$ cat src/rtl/lcd_field_render_if.sv
// Bus bundle for lcd_field_render.
//
// There is no valid/ready handshake on this bus. The renderer free-runs:
// field_val/field_en are sampled only during each field's LATCH cycle, and
// row_A/row_B change only in the cycle frame_done is high. Outside that
// cycle the rows are stable and may be read at any time.
//
//   field_val  : NUM_FIELDS packed values, field i at [i*FIELD_W +: FIELD_W]
//   field_en   : per-field enable, 0 renders the field as spaces
//   row_A/B    : 16 ASCII chars each, column c at [127-8c -: 8]
//   busy       : high every cycle outside reset
//   frame_done : one-cycle pulse in the cycle the rows update
//   state_dbg  : current FSM state, for observation only
interface lcd_field_render_if #(
  parameter int NUM_FIELDS = 4,
  parameter int FIELD_W    = 16
);
  logic [NUM_FIELDS*FIELD_W-1:0] field_val;
  logic [NUM_FIELDS-1:0]         field_en;
  logic [127:0]                  row_A;
  logic [127:0]                  row_B;
  logic                          busy;
  logic                          frame_done;
  logic [1:0]                    state_dbg;

  modport master (
    output field_val, field_en,
    input  row_A, row_B, busy, frame_done, state_dbg
  );

  modport slave (
    input  field_val, field_en,
    output row_A, row_B, busy, frame_done, state_dbg
  );
endinterface

$ cat src/rtl/lcd_field_render.sv
// Hex/decimal text renderer for the two 16-character LCD rows.
//
// Free-running: each field is latched, converted (hex nibble-serial or
// decimal double-dabble), and written into a shadow row. After the last
// field both shadow rows are copied to row_A/row_B together and
// frame_done pulses; the shadows are then cleared to spaces.
//
// Ports:
//   clk    : design clock (clk_50MHz domain)
//   reset  : synchronous, active-high
//   bus    : lcd_field_render_if.slave (inputs field_val/field_en,
//            outputs row_A/row_B/busy/frame_done/state_dbg)
module lcd_field_render #(
  parameter int                        NUM_FIELDS  = 4,
  parameter int                        FIELD_W     = 16,
  parameter int                        DIGITS      = 4,
  parameter logic [NUM_FIELDS-1:0]     FIELD_ROW   = 4'b1100,
  parameter logic [4*NUM_FIELDS-1:0]   FIELD_COL   = 16'h8080,
  parameter logic [NUM_FIELDS-1:0]     FIELD_DEC   = 4'b0100,
  parameter logic [NUM_FIELDS-1:0]     FIELD_BLANK = 4'b0100
) (
  input  logic                clk,
  input  logic                reset,
  lcd_field_render_if.slave   bus
);

  localparam int BCD_W  = 4 * DIGITS;
  localparam int CNT_W  = 6;
  localparam int FIDX_W = (NUM_FIELDS > 1) ? $clog2(NUM_FIELDS) : 1;
  localparam logic [63:0]  DEC_LIMIT = 64'd10 ** DIGITS;
  localparam logic [127:0] SPACES    = {16{8'h20}};

  // A field that would run past column 15 is a configuration mistake.
  for (genvar g = 0; g < NUM_FIELDS; g++) begin : g_col_chk
    if (int'(FIELD_COL[4*g +: 4]) + DIGITS > 16) begin : g_bad
      $error("lcd_field_render: field %0d does not fit in a 16-column row", g);
    end
  end

  typedef enum logic [1:0] {
    S_LATCH  = 2'd0,
    S_CONV   = 2'd1,
    S_WRITE  = 2'd2,
    S_COMMIT = 2'd3
  } state_t;

  state_t              state;
  logic [FIDX_W-1:0]   fidx;
  logic [CNT_W-1:0]    cnt;
  logic [FIELD_W-1:0]  work;
  logic [BCD_W-1:0]    dig;     // digit k at [4k +: 4], k = 0 least significant
  logic                en_q;
  logic                ovf_q;
  logic [127:0]        shadow_a;
  logic [127:0]        shadow_b;
  logic [127:0]        row_a_q;
  logic [127:0]        row_b_q;
  logic                busy_q;
  logic                frame_done_q;

  // Per-field configuration for the field currently in flight.
  logic       cur_dec;
  logic       cur_blank;
  logic       cur_row;
  logic [3:0] cur_col;

  always_comb begin
    cur_dec   = FIELD_DEC[fidx];
    cur_blank = FIELD_BLANK[fidx];
    cur_row   = FIELD_ROW[fidx];
    cur_col   = FIELD_COL[{fidx, 2'b00} +: 4];
  end

  // Input selection and overflow test, used in the LATCH cycle. Overflow is
  // decided on the full input value so the truncated conversion result
  // never has to be trusted for it.
  logic [FIELD_W-1:0] in_val;
  logic [63:0]        in_val64;
  logic               in_ovf;

  always_comb begin
    in_val   = bus.field_val[int'(fidx)*FIELD_W +: FIELD_W];
    in_val64 = 64'(in_val);
    if (cur_dec) in_ovf = (in_val64 >= DEC_LIMIT);
    else         in_ovf = ((in_val64 >> BCD_W) != 64'd0);
  end

  // Double-dabble correction: any BCD digit >= 5 gets +3 before the shift.
  logic [BCD_W-1:0] dig_adj;

  always_comb begin
    dig_adj = dig;
    for (int k = 0; k < DIGITS; k++) begin
      if (dig[4*k +: 4] >= 4'd5) dig_adj[4*k +: 4] = dig[4*k +: 4] + 4'd3;
    end
  end

  // Character generation from the converted digits. 'lead' stays set while
  // scanning from the most significant digit through zeros; the least
  // significant digit is never blanked so a zero value shows "0".
  logic [7:0] chars [DIGITS];

  always_comb begin : p_chars
    logic       lead;
    logic [3:0] nib;
    for (int k = 0; k < DIGITS; k++) chars[k] = 8'h20;
    lead = 1'b1;
    nib  = 4'd0;
    for (int k = DIGITS - 1; k >= 0; k--) begin
      nib = dig[4*k +: 4];
      if (nib != 4'd0 || k == 0) lead = 1'b0;
      if (!en_q)                  chars[k] = 8'h20;
      else if (ovf_q)             chars[k] = 8'h2A;
      else if (cur_blank && lead) chars[k] = 8'h20;
      else if (nib < 4'd10)       chars[k] = 8'h30 + {4'd0, nib};
      else                        chars[k] = 8'h37 + {4'd0, nib};
    end
  end

  always_ff @(posedge clk) begin
    if (reset) begin
      state        <= S_LATCH;
      fidx         <= '0;
      cnt          <= '0;
      work         <= '0;
      dig          <= '0;
      en_q         <= 1'b0;
      ovf_q        <= 1'b0;
      shadow_a     <= SPACES;
      shadow_b     <= SPACES;
      row_a_q      <= SPACES;
      row_b_q      <= SPACES;
      busy_q       <= 1'b0;
      frame_done_q <= 1'b0;
    end else begin
      busy_q       <= 1'b1;
      frame_done_q <= 1'b0;
      case (state)
        S_LATCH: begin
          work  <= in_val;
          en_q  <= bus.field_en[fidx];
          ovf_q <= in_ovf;
          dig   <= '0;
          cnt   <= '0;
          state <= S_CONV;
        end

        S_CONV: begin
          if (cur_dec) begin
            // MSB of the value shifts into the bottom of the BCD register.
            dig  <= (dig_adj << 1) | BCD_W'(work[FIELD_W-1]);
            work <= work << 1;
            if (cnt == CNT_W'(FIELD_W - 1)) state <= S_WRITE;
          end else begin
            // Low nibble enters at the top; after DIGITS shifts nibble 0
            // sits at digit 0.
            dig  <= (dig >> 4) | (BCD_W'(work[3:0]) << (BCD_W - 4));
            work <= work >> 4;
            if (cnt == CNT_W'(DIGITS - 1)) state <= S_WRITE;
          end
          cnt <= cnt + 1'b1;
        end

        S_WRITE: begin
          // Leftmost column gets the most significant digit.
          for (int j = 0; j < DIGITS; j++) begin
            if (cur_row) shadow_b[8*(15 - (int'(cur_col) + j)) +: 8] <= chars[DIGITS-1-j];
            else         shadow_a[8*(15 - (int'(cur_col) + j)) +: 8] <= chars[DIGITS-1-j];
          end
          if (fidx == FIDX_W'(NUM_FIELDS - 1)) begin
            state <= S_COMMIT;
          end else begin
            fidx  <= fidx + 1'b1;
            state <= S_LATCH;
          end
        end

        S_COMMIT: begin
          row_a_q      <= shadow_a;
          row_b_q      <= shadow_b;
          frame_done_q <= 1'b1;
          shadow_a     <= SPACES;
          shadow_b     <= SPACES;
          fidx         <= '0;
          state        <= S_LATCH;
        end

        default: state <= S_LATCH;
      endcase
    end
  end

  assign bus.row_A      = row_a_q;
  assign bus.row_B      = row_b_q;
  assign bus.busy       = busy_q;
  assign bus.frame_done = frame_done_q;
  assign bus.state_dbg  = state;

endmodule
$ cat src/flat_wrapper.sv
// flat-port wrapper written by rule: the top's interface ports become plain ports
module lcd_field_render_flat 
#(
  parameter int                        NUM_FIELDS  = 4,
  parameter int                        FIELD_W     = 16,
  parameter int                        DIGITS      = 4,
  parameter logic [NUM_FIELDS-1:0]     FIELD_ROW   = 4'b1100,
  parameter logic [4*NUM_FIELDS-1:0]   FIELD_COL   = 16'h8080,
  parameter logic [NUM_FIELDS-1:0]     FIELD_DEC   = 4'b0100,
  parameter logic [NUM_FIELDS-1:0]     FIELD_BLANK = 4'b0100
)
  (clk, reset, bus_field_val, bus_field_en, bus_row_A, bus_row_B, bus_busy, bus_frame_done, bus_state_dbg);
  lcd_field_render_if #(.NUM_FIELDS(NUM_FIELDS), .FIELD_W(FIELD_W)) bus_i ();
  input  logic clk;
  input  logic reset;
  input wire logic [$bits(bus_i.field_val)-1:0] bus_field_val;
  input wire logic [$bits(bus_i.field_en)-1:0] bus_field_en;
  output wire logic [$bits(bus_i.row_A)-1:0] bus_row_A;
  output wire logic [$bits(bus_i.row_B)-1:0] bus_row_B;
  output wire logic [$bits(bus_i.busy)-1:0] bus_busy;
  output wire logic [$bits(bus_i.frame_done)-1:0] bus_frame_done;
  output wire logic [$bits(bus_i.state_dbg)-1:0] bus_state_dbg;
  assign bus_i.field_val = bus_field_val;
  assign bus_i.field_en = bus_field_en;
  assign bus_row_A = bus_i.row_A;
  assign bus_row_B = bus_i.row_B;
  assign bus_busy = bus_i.busy;
  assign bus_frame_done = bus_i.frame_done;
  assign bus_state_dbg = bus_i.state_dbg;
  lcd_field_render #(.NUM_FIELDS(NUM_FIELDS), .FIELD_W(FIELD_W), .DIGITS(DIGITS), .FIELD_ROW(FIELD_ROW), .FIELD_COL(FIELD_COL), .FIELD_DEC(FIELD_DEC), .FIELD_BLANK(FIELD_BLANK)) u_core (.clk(clk), .reset(reset), .bus(bus_i));
endmodule
$ cat config.mk
export PLATFORM = asap7
export DESIGN_NAME = lcd_field_render_flat
export DESIGN_NICKNAME = d
export VERILOG_FILES = /design/src/rtl/lcd_field_render_if.sv /design/src/rtl/lcd_field_render.sv /design/src/flat_wrapper.sv
export SDC_FILE = /design/constraint.sdc
export NUM_CORES = 1
export LEC_CHECK = 0
export ABC_CLOCK_PERIOD_IN_PS = 300
export BUFFER_PORTS_ARGS = -buffer_cell BUFx2_ASAP7_75t_R
export CORE_MARGIN = 1
export CORE_UTILIZATION = 28
export CORNER = BC
export DETAILED_ROUTE_END_ITERATION = 10
export SETUP_SLACK_MARGIN = 30.0
export SYNTH_ARGS = -nofsm -noshare
export SYNTH_HDL_FRONTEND = slang
export SYNTH_SLANG_ARGS = --single-unit
export TNS_END_PERCENT = 20
$ cat constraint.sdc
# times in ps, capacitances in fF
create_clock -name clk -period 300 [get_ports clk]
set_input_delay 90 -clock clk [delete_from_list [all_inputs] [get_ports clk]]
set_output_delay 90 -clock clk [all_outputs]
set_load 2 [all_outputs]
; ---- Word level (Yosys, flattened, before mapping)
; Index checks and enable logic that the tools add are counted.
[totals]
output_inout_bits = 260
ff_bits = 558
inputBits = 70
elab_cells = 153
[op_classes]
n_mux = 73
eq_ne = 9
bitwise = 2
reduce_logical = 11
n_shift = 10
addsub = 25
magnitude_cmp = 10
[op_table]
columns = op, n
row1 = 128-bit two-way mux, 20
row2 = 128-bit bitwise mux, 8
row3 = 128-bit one-hot mux with 2 select lines, 2
row4 = "8-bit by 33-bit variable shift with 128-bit output, first input constant", 4
row5 = 8-bit by 33-bit indexed part select with 128-bit output, 4
row6 = 32-bit negation with 33-bit output, 4
row7 = 8-bit two-way mux, 15
row8 = "5-bit by 29-bit subtractor with 29-bit output, first input constant", 3
row9 = 16-bit one-hot mux with 2 select lines, 2
row10 = 64-bit by 7-bit indexed part select with 16-bit output, 1
row11 = "6-bit by 4-bit adder with 7-bit output, first input constant", 8
row12 = 16-bit two-way mux, 2
row13 = "16-bit by 14-bit greater-or-equal comparator with 1-bit output, second input constant", 1
row14 = "4-bit by 3-bit greater-or-equal comparator with 1-bit output, second input constant", 4
row15 = "4-bit less-than comparator, second input constant", 4
row16 = 12-bit by 16-bit OR with 16-bit output, 1
row17 = 16-bit by 1-bit OR with 16-bit output, 1
row18 = "16-bit by 5-bit indexed part select with 4-bit output, first input constant", 1
row19 = "4-bit by 2-bit adder with 4-bit output, second input constant", 3
row20 = 4-bit two-way mux, 3
row21 = 6-bit one-hot mux with 2 select lines, 1
row22 = 4-bit nonzero test, 3
row23 = "4-bit by 2-bit adder with 5-bit output, second input constant", 2
row24 = 2-bit two-way mux, 5
row25 = other kinds (22), 38

; ---- Longest topological paths before layout
; Gate-level depths: netlist of the first run.
[depth]
word_depth = 22
ltp_mapped = 9
ltp_nobuf = 6

; ---- Least setup slack after synthesis of the first run
; No wires, ideal clock.
[synth_path]
path_type = input to register
start = in reset
end = reg u_core.row_a_q[38], in the netlist u_core.bus.row_A[38]
required_time_ps = 286.6
n_path_buf = 3
path_slack_ps = 87.9
t_arrival_ps = 198.7
setup_ps = 13.4
cell_stages = 5
cell_sequence = BUFx2 OR3x1 BUFx2 BUFx2 OAI22x1
[synth_rtl]
columns = element, line_no
row1 = start: declaration, flat_wrapper.sv:15  ; input logic reset;
row2 = end signal: assignment, lcd_field_render.sv:179  ; row_a_q <= shadow_a;
row3 = end: declaration, lcd_field_render.sv:56  ; logic [127:0] row_a_q;

; ---- Final worst setup path of the first run
[layout_path]
start = reg u_core.state[1], in the netlist u_core.bus.state_dbg[1]
end = out bus_state_dbg[1]
[layout_rtl]
columns = element, line_no
row1 = start: declaration, lcd_field_render.sv:47  ; state_t state;
row2 = start signal: assignment, lcd_field_render.sv:122  ; state <= S_LATCH;
row3 = start signal: assignment, lcd_field_render.sv:145  ; state <= S_CONV;
row4 = start signal: assignment, lcd_field_render.sv:153  ; if (cnt == CNT_W'(FIELD_W - 1)) state <= S_WRITE;
row5 = end: declaration, flat_wrapper.sv:22  ; output wire logic [$bits(bus_i.state_dbg)-1:0] bus_state_dbg;
; No word-level cell between the ends.

==> results by group, run 1 <==
Setup path
  • Critical path fanouts, max: 19
  • Critical path startpoint category: register
  • CP arrival: 169 ps
  • CP Capture Type: output pin
  • Kind of critical path: reg2out
  • Critical R2R Launch: u_core.fidx[0]
  • Reg-to-Reg End: u_core.shadow_a[48]
  • Required time of the critical path: 210 ps
  • FF-to-FF path depth: 5
  • R2R setup slack: 51 ps

Pwr
  • Peak VDD IR: 0.00446 V
  • Switching Share: 25.9%
  • Sequential Power Share: 50.1%
  • Leak: 123 nW
  • Clock Power Share: 39.1%
  • Power Internal: 0.00208 W
  • Total power draw: 0.00281 W
  • Power Density: 13,700 nW/µm²
  • Comb pwr share: 10.8%
  • Sw power: 0.000727 W

Die
  • Die H: 27.8 µm
  • Initial Util: 28.3%
  • Core Area: 661 µm²
  • Chip width: 27.8 µm
  • Boundary Pins: 330
  • Site Rows: 95
  • Die Area: 775 µm²

Yosys
  • Synth Register Bits: 272
  • Predominant post-synthesis flop cell: DFFHQNx1
  • Syn avg cell area: 0.131 µm²
  • Largest area contributor in the netlist: DFFHQNx1
  • Mapped Cells: 1,428
  • Top post-synthesis cells by area: DFFHQNx1 42%, OAI22x1 14%, BUFx2 8.7%
  • Synthesis Warnings: 1
  • Post-synth ARST share: 0%
  • Synth top area share: 42.4%
  • Distinct cells, synth: 34
  • Post-Syn Area: 187 µm²
  • Register area share after synthesis: 42.4%

Routing
  • Vias/cell: 6.83
  • Pre-antenna DRT Iters: 4
  • Routed WL per cell: 2.40 µm
  • Drt total wl: 4.32 mm
  • Drt drc: 0
  • DRT antenna net count: 0
  • Initial DRC Count: 353
  • Via count: 12,300

Global route
  • GR Overflow Total: 0
  • Number of global-route vias before repair: 11,800
  • Total track usage: 6.48%
  • First-pass GRT wire length: 6.48 mm
  • Pin count of the biggest net entering global routing: 55

Timing
  • Final setup viols: 0
  • Skew final: 7.37 ps
  • Fin. Hold Viols: 0
  • Final Cycle Share: 86.4%
  • Setup TNS: 0 ps
  • Maximum clock rate: 3860 MHz
  • Min cycle time layout: 259 ps
  • Slew margin rel.: 55.7%
  • RSZ-0062 raised after global routing: no
  • Tightest Pin Transition: 142 ps
  • Final count of pins violating max slew: 0

Place
  • Post-DP HPWL: 3.25 mm
  • IO buf count: 201
  • Placed cell area: 198 µm²
  • GP Congestion: 0.544
  • Placed cells: 1,773

Finish
  • Final Non-Filler Cells: 1,802
  • # nets final: 1,624
  • Register area: 79.3 µm²
  • Most common cell after layout, fill and taps aside: DFFHQNx1
  • Antenna cells: 0
  • FILL cells: 2,994
  • Area of the multi-input gates: 80.6 µm²
  • Area growth syn-to-layout: 9.82%
  • Most frequent cells in the layout: 271 x DFFHQNx1, 205 x BUFx2, 184 x OAI22x1
  • Share of layout cells above drive strength 1: 30.9%
  • Design Area, Final: 205 µm²

Clock tree
  • Reg clk slew, reported paths: 15 ps
  • Clk buf depth: 3
  • Clock buffer count from CTS: 16
  • H-tree Lvls: 1
  • Insertion delay to the later sink of the worst-skew pair: 66 ps
  • CTS tree: built
  • CTS Root Cell: BUFx8
  • CTS sink count: 272

Hold path
  • Hold EP: u_core.bus.row_B[105]
  • Hold Path Depth: 1
  • Worst Hold Launch: u_core.shadow_b[105]
  • Worst hold path class: reg2reg

Outcome
  • Outcome: completed

Job
  • Max-cap violations: 0
==> area by class of cell <==
cell class              instances  area share, %
clock inverters                 4          0.334
inverters                     173           3.72
repair buffers                234           8.91
multi-input cells             729           39.3
flip-flops and latches        272           38.6
clock buffers                  24           3.03
tie cells                     128           2.73
well taps                     238           3.38
==> metal layers <==
layer | part of all wire, % | routed length, µm | up-vias | track usage (%)
M2 | 41 | 1750 | 6671 | 15.1
M6 | 0 | 0 | 0 | 0
M3 | 47 | 2030 | 676 | 13.0
M5 | 4.8 | 206 | 0 | 1.80
M7 | 0 | 0 | - | 0
M4 | 7.7 | 332 | 192 | 1.64
M1 | - | - | 4775 | -
==> metrics by stage <==
step,hold slack [ps],worst slack (ps),utilization [%]
final,32.9,40.7,31.1
after floorplan,34.3,87.9,-
after detailed placement,35.4,32.3,30.0
after CTS,30.1,32.4,31.1
after global placement,35.2,39.3,30.0
after global routing,33.5,30.0,31.1
==> power by group through the flow <==
stage	Sequential [W]	Combinational, W	Clock, W
after floorplan	0.00145	0.000301	0
after global placement	0.00146	0.000299	0
after detailed placement	0.00146	0.000300	0
after CTS	0.00141	0.000302	0.00111
after global routing	0.00141	0.000318	0.00115
final	0.00141	0.000303	0.00110
==> synth_stat cells (all sizes together) (22+ instances only) <==
master,number
NOR2,44
OAI22,184
AO21,75
AND2,105
BUF,253
INV,173
OR3,37
OA211,30
AND3,23
DFFHQN,272
OR2,22
OA21,41
NAND2,64
==> cells by family after synthesis <==
family                    Yosys count  share of synthesized area [%]
and+or+nand+nor                   312                           14.8
other                               1                         0.0234
AOI/OAI and AO/OA                 409                           27.6
DFF                               272                           42.4
buffers and inverters             426                           14.5
xor gates and xnor gates            8                          0.686
==> state kept, by name, indices dropped and copies added, names as in the netlist <==
register               cells
u_core.shadow_b           57
u_core.bus.row_A          56
u_core.bus.busy            1
u_core.bus.row_B          57
u_core.bus.frame_done      1
u_core.dig                16
u_core.shadow_a           56
u_core.ovf_q               1
u_core.bus.state_dbg       2
u_core.cnt                 6
u_core.fidx                2
u_core.en_q                1
u_core.work               16
==> what timing repair did <==
action                                  4_1_cts  5_1_grt
gates resized for setup                       1        1
endpoints found under the hold margin         0        0
pin swaps                                     0        0
endpoints found under the setup margin        1       20
setup buffers                                 1        0
hold buffers                                  0        0
==> worst max-delay path, cell delays in order, from the launching register on <==
cell and delay, ps:
DFFHQNx2 43, INVx1 10, BUFx3 26, BUFx2 22
==> how the worst max path moves through the flow <==
stage	cells past startpoint	start	to	slack [ps]
after floorplan	5	reset	u_core.bus.row_A[38]	88
after global placement	7	u_core.fidx[0]	u_core.shadow_a[38]	39
after detailed placement	5	u_core.fidx[0]	u_core.shadow_a[48]	32
after CTS	5	u_core.fidx[0]	u_core.shadow_a[48]	32
after global routing	2	u_core.bus.row_B[93]	bus_row_A[21]	30
final	3	u_core.bus.state_dbg[1]	bus_state_dbg[1]	41
Note: power is estimated with default switching activity, not from simulation.
==> run 2: changes to the inputs <==
Settings changed: ABC_CLOCK_PERIOD_IN_PS 300 to 270.
Clock period 300 ps to 270 ps, I/O delays scaled along.
==> run 2 against run 1 <==
Die area did not move. Clock skew rose by 0.15 ps. Power rose by 10%. Cell area rose by 0.44%. Largest power group unchanged. Critical path depth rose by 1. Largest cell class unchanged. Cell count rose by 0.55%. First-iteration DRC count fell by 16%. Critical path type is now reg2reg. Combinational power rose by 13%. Via count rose by 1.3%.
==> results by group, run 2 (synthesized netlist as in run 1, its figures left out) <==
Routing
  • M3 Wirelength: 2.02 mm (-0.64%)
  • Vias/cell: 6.88 (+0.74%)
  • DRT antenna net count: 0 (unchanged)
  • Pre-antenna DRT Iters: 4 (unchanged)
  • Routed WL per cell: 2.39 µm (-0.41%)
  • Drt drc: 0 (unchanged)
  • Drt total wl: 4.33 mm (+0.14%)
  • M2 wire length: 1.73 mm (-1.0%)
  • Initial DRC Count: 297 (-16%)
  • Via count: 12,500 (+1.3%)
  • WL M4: 372 µm (+12%)

Clock tree
  • Insertion delay to the later sink of the worst-skew pair: 66 ps (about the same)
  • CTS tree: built
  • Clock buffer count from CTS: 16 (unchanged)
  • CTS Root Cell: BUFx8
  • CTS sink count: 272 (unchanged)
  • Clk buf depth: 3 (unchanged)
  • Reg clk slew, reported paths: 14 ps (about the same)
  • H-tree Lvls: 1 (unchanged)
  • CTS Hold Bufs: 0 (unchanged)

Hold path
  • Hold EP: u_core.shadow_a[44]
  • Worst Hold Launch: reset
  • Hold Path Depth: 2 (+1)
  • Worst hold path class: in2reg

Timing
  • Min cycle time layout: 241 ps
  • Fin. Hold Viols: 0 (unchanged)
  • Skew final: 7.52 ps (+0.148 ps)
  • Maximum clock rate: 4150 MHz
  • Final setup viols: 0 (unchanged)
  • Final Cycle Share: 89.2%
  • Tightest Pin Transition: 166 ps (+24.2 ps)
  • Final count of pins violating max slew: 0 (unchanged)
  • RSZ-0062 raised after global routing: yes
  • Slew margin rel.: 48.2% (-7.6 points)
  • Final worst slack: 29.2 ps (-11.5 ps)
  • Setup TNS: 0 ps (unchanged)

Finish
  • Final Non-Filler Cells: 1,812 (+0.55%)
  • Area growth syn-to-layout: 10.3%
  • Most common cell after layout, fill and taps aside: DFFHQNx1
  • FILL cells: 3,022 (+0.94%)
  • Most frequent cells in the layout: 272 x DFFHQNx1, 201 x BUFx2, 184 x OAI22x1
  • # nets final: 1,637 (+0.80%)
  • Antenna cells: 0 (unchanged)
  • Share of layout cells above drive strength 1: 31.3% (+0.44 points)

Pwr
  • Power Density: 15,000 nW/µm² (+9.9%)
  • Peak VDD IR: 0.00512 V (+15%)
  • Leak: 124 nW (+1.1%)

Setup path
  • Kind of critical path: reg2reg
  • Critical path fanouts, max: 45 (+26)
  • Critical path startpoint category: register
  • Cells along the critical path: BUFx3 -> OR3x4 -> BUFx6f -> OAI22x1
  • R2R setup slack: 29 ps (-22 ps)
  • Reg-to-Reg End: u_core.bus.row_A[115]
  • FF-to-FF path depth: 4 (-1)
  • Slowest-stage cell, CP: OR3x4
  • CP arrival: 289 ps (+119 ps)
  • Required time of the critical path: 318 ps (+108 ps)
  • Top delay family on crit path: buffers and inverters
  • Crit-path max cell delay: 48 ps (+5 ps)
  • Buf/Inv on CP: 2 (-1)
  • Critical R2R Launch: u_core.bus.state_dbg[1]
  • CP Capture Type: register

Place
  • Setup WS pre-CTS: 32.0 ps (-0.285 ps)
  • IO buf count: 201 (unchanged)
  • Post-DP HPWL: 3.27 mm (+0.63%)
  • Placed cells: 1,784 (+0.62%)
  • GP Congestion: 0.551 (+1.2%)

Die
  • Core Area: 661 µm² (unchanged)
  • Initial Util: 28.3% (unchanged)
  • Site Rows: 95 (unchanged)
  • Chip width: 27.8 µm (unchanged)
  • Die Area: 775 µm² (unchanged)
  • Die H: 27.8 µm (unchanged)
  • Boundary Pins: 330 (unchanged)

Job
  • Max-cap violations: 0 (unchanged)

Global route
  • Pin count of the biggest net entering global routing: 46 (-16%)
  • GR Overflow Total: 0 (unchanged)
  • Total track usage: 6.44% (-0.037 points)
  • Number of global-route vias before repair: 11,800 (+0.43%)
  • First-pass GRT wire length: 6.47 mm (-0.20%)

Outcome
  • Outcome: completed
-- run 2: layout make-up --
class | instances | area, µm² | area share, %
clock inverters | 4 | 0.598 | 0.290
flip-flops and latches | 272 | 79.3 | 38.5
clock buffers | 21 | 6.04 | 2.93
tie cells | 128 | 5.60 | 2.72
multi-input cells | 730 | 80.7 | 39.1
well taps | 238 | 6.94 | 3.37
repair buffers | 246 | 19.3 | 9.38
inverters | 173 | 7.65 | 3.71
-- run 2: power by group --
group | leakage [nW] | internal (W) | total, W | switching, W
combinational | 74.3 | 0.000119 | 0.000343 | 0.000224
clock | 6.37 | 0.000643 | 0.00120 | 0.000553
sequential | 43.4 | 0.00154 | 0.00156 | 0.0000205
total | 124 | 0.00230 | 0.00310 | 0.000798
-- run 2: timing repair --
item | 4_1_cts | 5_1_grt
gates cloned | 0 | 1
pin swaps | 0 | 0
endpoints found under the setup margin | 17 | 53
gates resized for setup | 2 | 1
setup buffers | 0 | 2
-- run 2: worst max path at each step --
stage,start,to,slack (ps),depth (start not counted)
5_1_grt,u_core.bus.state_dbg[1],u_core.work[2],25,6
6_report,u_core.bus.state_dbg[1],u_core.bus.row_A[115],29,4
2_1_floorplan,reset,u_core.bus.row_A[38],67,5
3_5_place_dp,reset,u_core.bus.row_B[61],32,5
3_3_place_gp,reset,u_core.bus.row_A[117],35,5
4_1_cts,u_core.bus.state_dbg[1],bus_state_dbg[1],20,3
-- run 2: per-stage QoR --
step	hold WS (ps)	area, µm²	total power (W)	utilization, %
floorplan	34.3	192	0.00194	-
global placement	35.5	199	0.00195	30.2
detailed placement	35.4	199	0.00195	30.2
CTS	27.8	206	0.00311	31.2
global route	27.9	206	0.00317	31.2
finish	30.8	206	0.00310	31.2
-- run 2: per-layer routing --
metal | part of all wire, % | track usage, % | vias up
M3 | 47 | 12.9 | 721
M7 | 0 | 0 | -
M6 | 0 | 0 | 0
M5 | 4.7 | 1.79 | 0
M1 | - | - | 4800
M4 | 8.6 | 1.86 | 194
M2 | 40 | 14.9 | 6759
==> run 3: changes to the inputs <==
Settings changed: SETUP_SLACK_MARGIN 30.0 to not set.
==> run 3 against run 2 <==
Sequential share of layout area rose by 0.060 points. Global-route usage unchanged. Power is essentially flat. Highest routed layer unchanged. Largest power group unchanged.
==> results by group, run 3 (synthesized netlist as in run 1, its figures left out) <==
Place
  • Setup WS pre-CTS: 32.0 ps (unchanged)
  • Post-DP HPWL: 3.27 mm (unchanged)
  • IO buf count: 201 (unchanged)
  • GP Congestion: 0.551 (unchanged)

Global route
  • GR Util M4: 1.86% (unchanged)
  • Number of global-route vias before repair: 11,800 (unchanged)
  • M3 usage: 12.9% (unchanged)
  • GR Overflow Total: 0 (unchanged)
  • Total track usage: 6.44% (unchanged)
  • Grt peak-use layer: M2
  • M2 Use GR: 14.9% (unchanged)
  • First-pass GRT wire length: 6.47 mm (unchanged)
  • Pin count of the biggest net entering global routing: 46 (unchanged)

Routing
  • M2 wire length: 1.74 mm (+0.17%)
  • Drt total wl: 4.31 mm (-0.44%)
  • WL M4: 356 µm (-4.3%)
  • DRT antenna net count: 0 (unchanged)
  • Via count: 12,400 (-0.90%)
  • M3 Wirelength: 2.01 mm (-0.50%)
  • Pre-antenna DRT Iters: 3 (-1)
  • Initial DRC Count: 318 (+7.1%)
  • Drt drc: 0 (unchanged)
  • Vias/cell: 6.83 (-0.73%)
  • Routed WL per cell: 2.38 µm (-0.27%)

Finish
  • Most common cell after layout, fill and taps aside: DFFHQNx1
  • Area growth syn-to-layout: 10.1%
  • Most frequent cells in the layout: 272 x DFFHQNx1, 201 x BUFx2, 184 x OAI22x1
  • Share of layout cells above drive strength 1: 31.1% (-0.26 points)
  • FILL cells: 3,022 (unchanged)
  • Antenna cells: 0 (unchanged)
  • # nets final: 1,634 (-0.18%)

Clock tree
  • Cts repair resizes: 0 (-2)
  • Clock buffer count from CTS: 16 (unchanged)
  • H-tree Lvls: 1 (unchanged)
  • Reg clk slew, reported paths: 14 ps (about the same)
  • Setup Fix Bufs, Post-CTS: 0 (unchanged)
  • CTS sink count: 272 (unchanged)
  • CTS Hold Bufs: 0 (unchanged)
  • Clk buf depth: 3 (unchanged)
  • CTS Root Cell: BUFx8
  • CTS tree: built
  • Insertion delay to the later sink of the worst-skew pair: 66 ps (about the same)

Setup path
  • R2R setup slack: 29 ps (about the same)
  • Critical path fanouts, max: 11 (-76%)
  • Kind of critical path: reg2out
  • FF-to-FF path depth: 5 (+1)
  • CP arrival: 178 ps (-110 ps)
  • Required time of the critical path: 189 ps (-129 ps)
  • Critical path startpoint category: register
  • Reg-to-Reg End: u_core.shadow_a[57]
  • Critical R2R Launch: u_core.fidx[0]
  • CP Capture Type: output pin

Pwr
  • Clock Power Share: 38.6% (about the same)
  • Leak: 124 nW (-0.28%)
  • Power Internal: 0.00230 W (about the same)
  • Comb pwr share: 11.0% (about the same)
  • Total power draw: 0.00310 W (about the same)
  • Power Density: 15,100 nW/µm² (about the same)
  • Peak VDD IR: 0.00508 V (-0.90%)
  • Sw power: 0.000797 W (-0.10%)
  • Switching Share: 25.7% (about the same)
  • Sequential Power Share: 50.4% (about the same)

Hold path
  • Hold Path Depth: 2 (unchanged)
  • Worst Hold Launch: reset
  • Worst hold path class: in2reg
  • Hold EP: u_core.shadow_a[44]

Timing
  • Final worst slack: 10.6 ps (-18.6 ps)
  • Setup TNS: 0 ps (unchanged)
  • Skew final: 7.41 ps (-0.112 ps)
  • Final setup viols: 0 (unchanged)
  • Slew margin rel.: 53.0% (+4.8 points)
  • RSZ-0062 raised after global routing: no
  • Hold Slack: 30.4 ps (-0.353 ps)
  • Min cycle time layout: 259 ps (+18.6 ps)
  • Tightest Pin Transition: 150 ps (-15.5 ps)
  • Maximum clock rate: 3850 MHz (-7.2%)
  • Final count of pins violating max slew: 0 (unchanged)
  • Final Cycle Share: 96.1% (+6.9 points)
  • Fin. Hold Viols: 0 (unchanged)

Job
  • Max-cap violations: 0 (unchanged)

Die
  • Chip width: 27.8 µm (unchanged)
  • Core Area: 661 µm² (unchanged)
  • Die Area: 775 µm² (unchanged)
  • Die H: 27.8 µm (unchanged)
  • Site Rows: 95 (unchanged)
  • Boundary Pins: 330 (unchanged)
  • Initial Util: 28.3% (unchanged)

Outcome
  • Outcome: completed
-- run 3: cell types whose count changed in the layout (fill, tap and decap cells not counted) --
cell    change
BUFx3       -2
INVx1       +2
INVx3       -1
OA21x2      -1
INVx2       -1
-- run 3: final cells by class --
type / count / area, µm² / share of cell area [%]
clock buffer: 21 / 6.04 / 2.93
clock inverter: 4 / 0.598 / 0.290
tie: 128 / 5.60 / 2.72
tap: 238 / 6.94 / 3.37
sequential: 272 / 79.3 / 38.5
multi-input combinational: 729 / 80.6 / 39.1
timing repair buffer: 244 / 19.2 / 9.31
inverter: 173 / 7.61 / 3.70
-- run 3: worst max path at each step --
stage	start	slack (ps)	endpoint	depth (start not counted)
floorplan	reset	67	u_core.bus.row_A[38]	5
finish	u_core.bus.state_dbg[1]	11	bus_state_dbg[1]	3
global route	u_core.bus.state_dbg[1]	1	bus_state_dbg[1]	3
global placement	reset	35	u_core.bus.row_A[117]	5
detailed placement	reset	32	u_core.bus.row_B[61]	5
CTS	u_core.bus.state_dbg[1]	7	bus_state_dbg[1]	3
-- run 3: metal layers --
layer | vias up | part of all wire (%)
M5 | 0 | 4.8
M1 | 4792 | -
M4 | 194 | 8.3
M2 | 6706 | 40
M6 | 0 | 0
M3 | 670 | 47
M7 | - | 0
-- run 3: critical path, stage by stage (launching register included) --
cell      delay, ps
DFFHQNx1         38
INVx1            32
BUFx6f           24
BUFx2            17
-- run 3: through the flow --
step | instances | util (%) | area, µm²
after floorplan | 1555 | - | 192
after global placement | 1784 | 30.2 | 199
after detailed placement | 1784 | 30.2 | 199
after CTS | 1809 | 31.2 | 206
after global routing | 1809 | 31.2 | 206
final | 1809 | 31.2 | 206
-- run 3: power groups by stage --
stage                     sequential (W)  combinational (W)  clock [W]
final                            0.00156           0.000341    0.00120
after CTS                        0.00156           0.000339    0.00121
after floorplan                  0.00161           0.000335          0
after global routing             0.00156           0.000357    0.00125
after detailed placement         0.00161           0.000339          0
after global placement           0.00161           0.000337          0
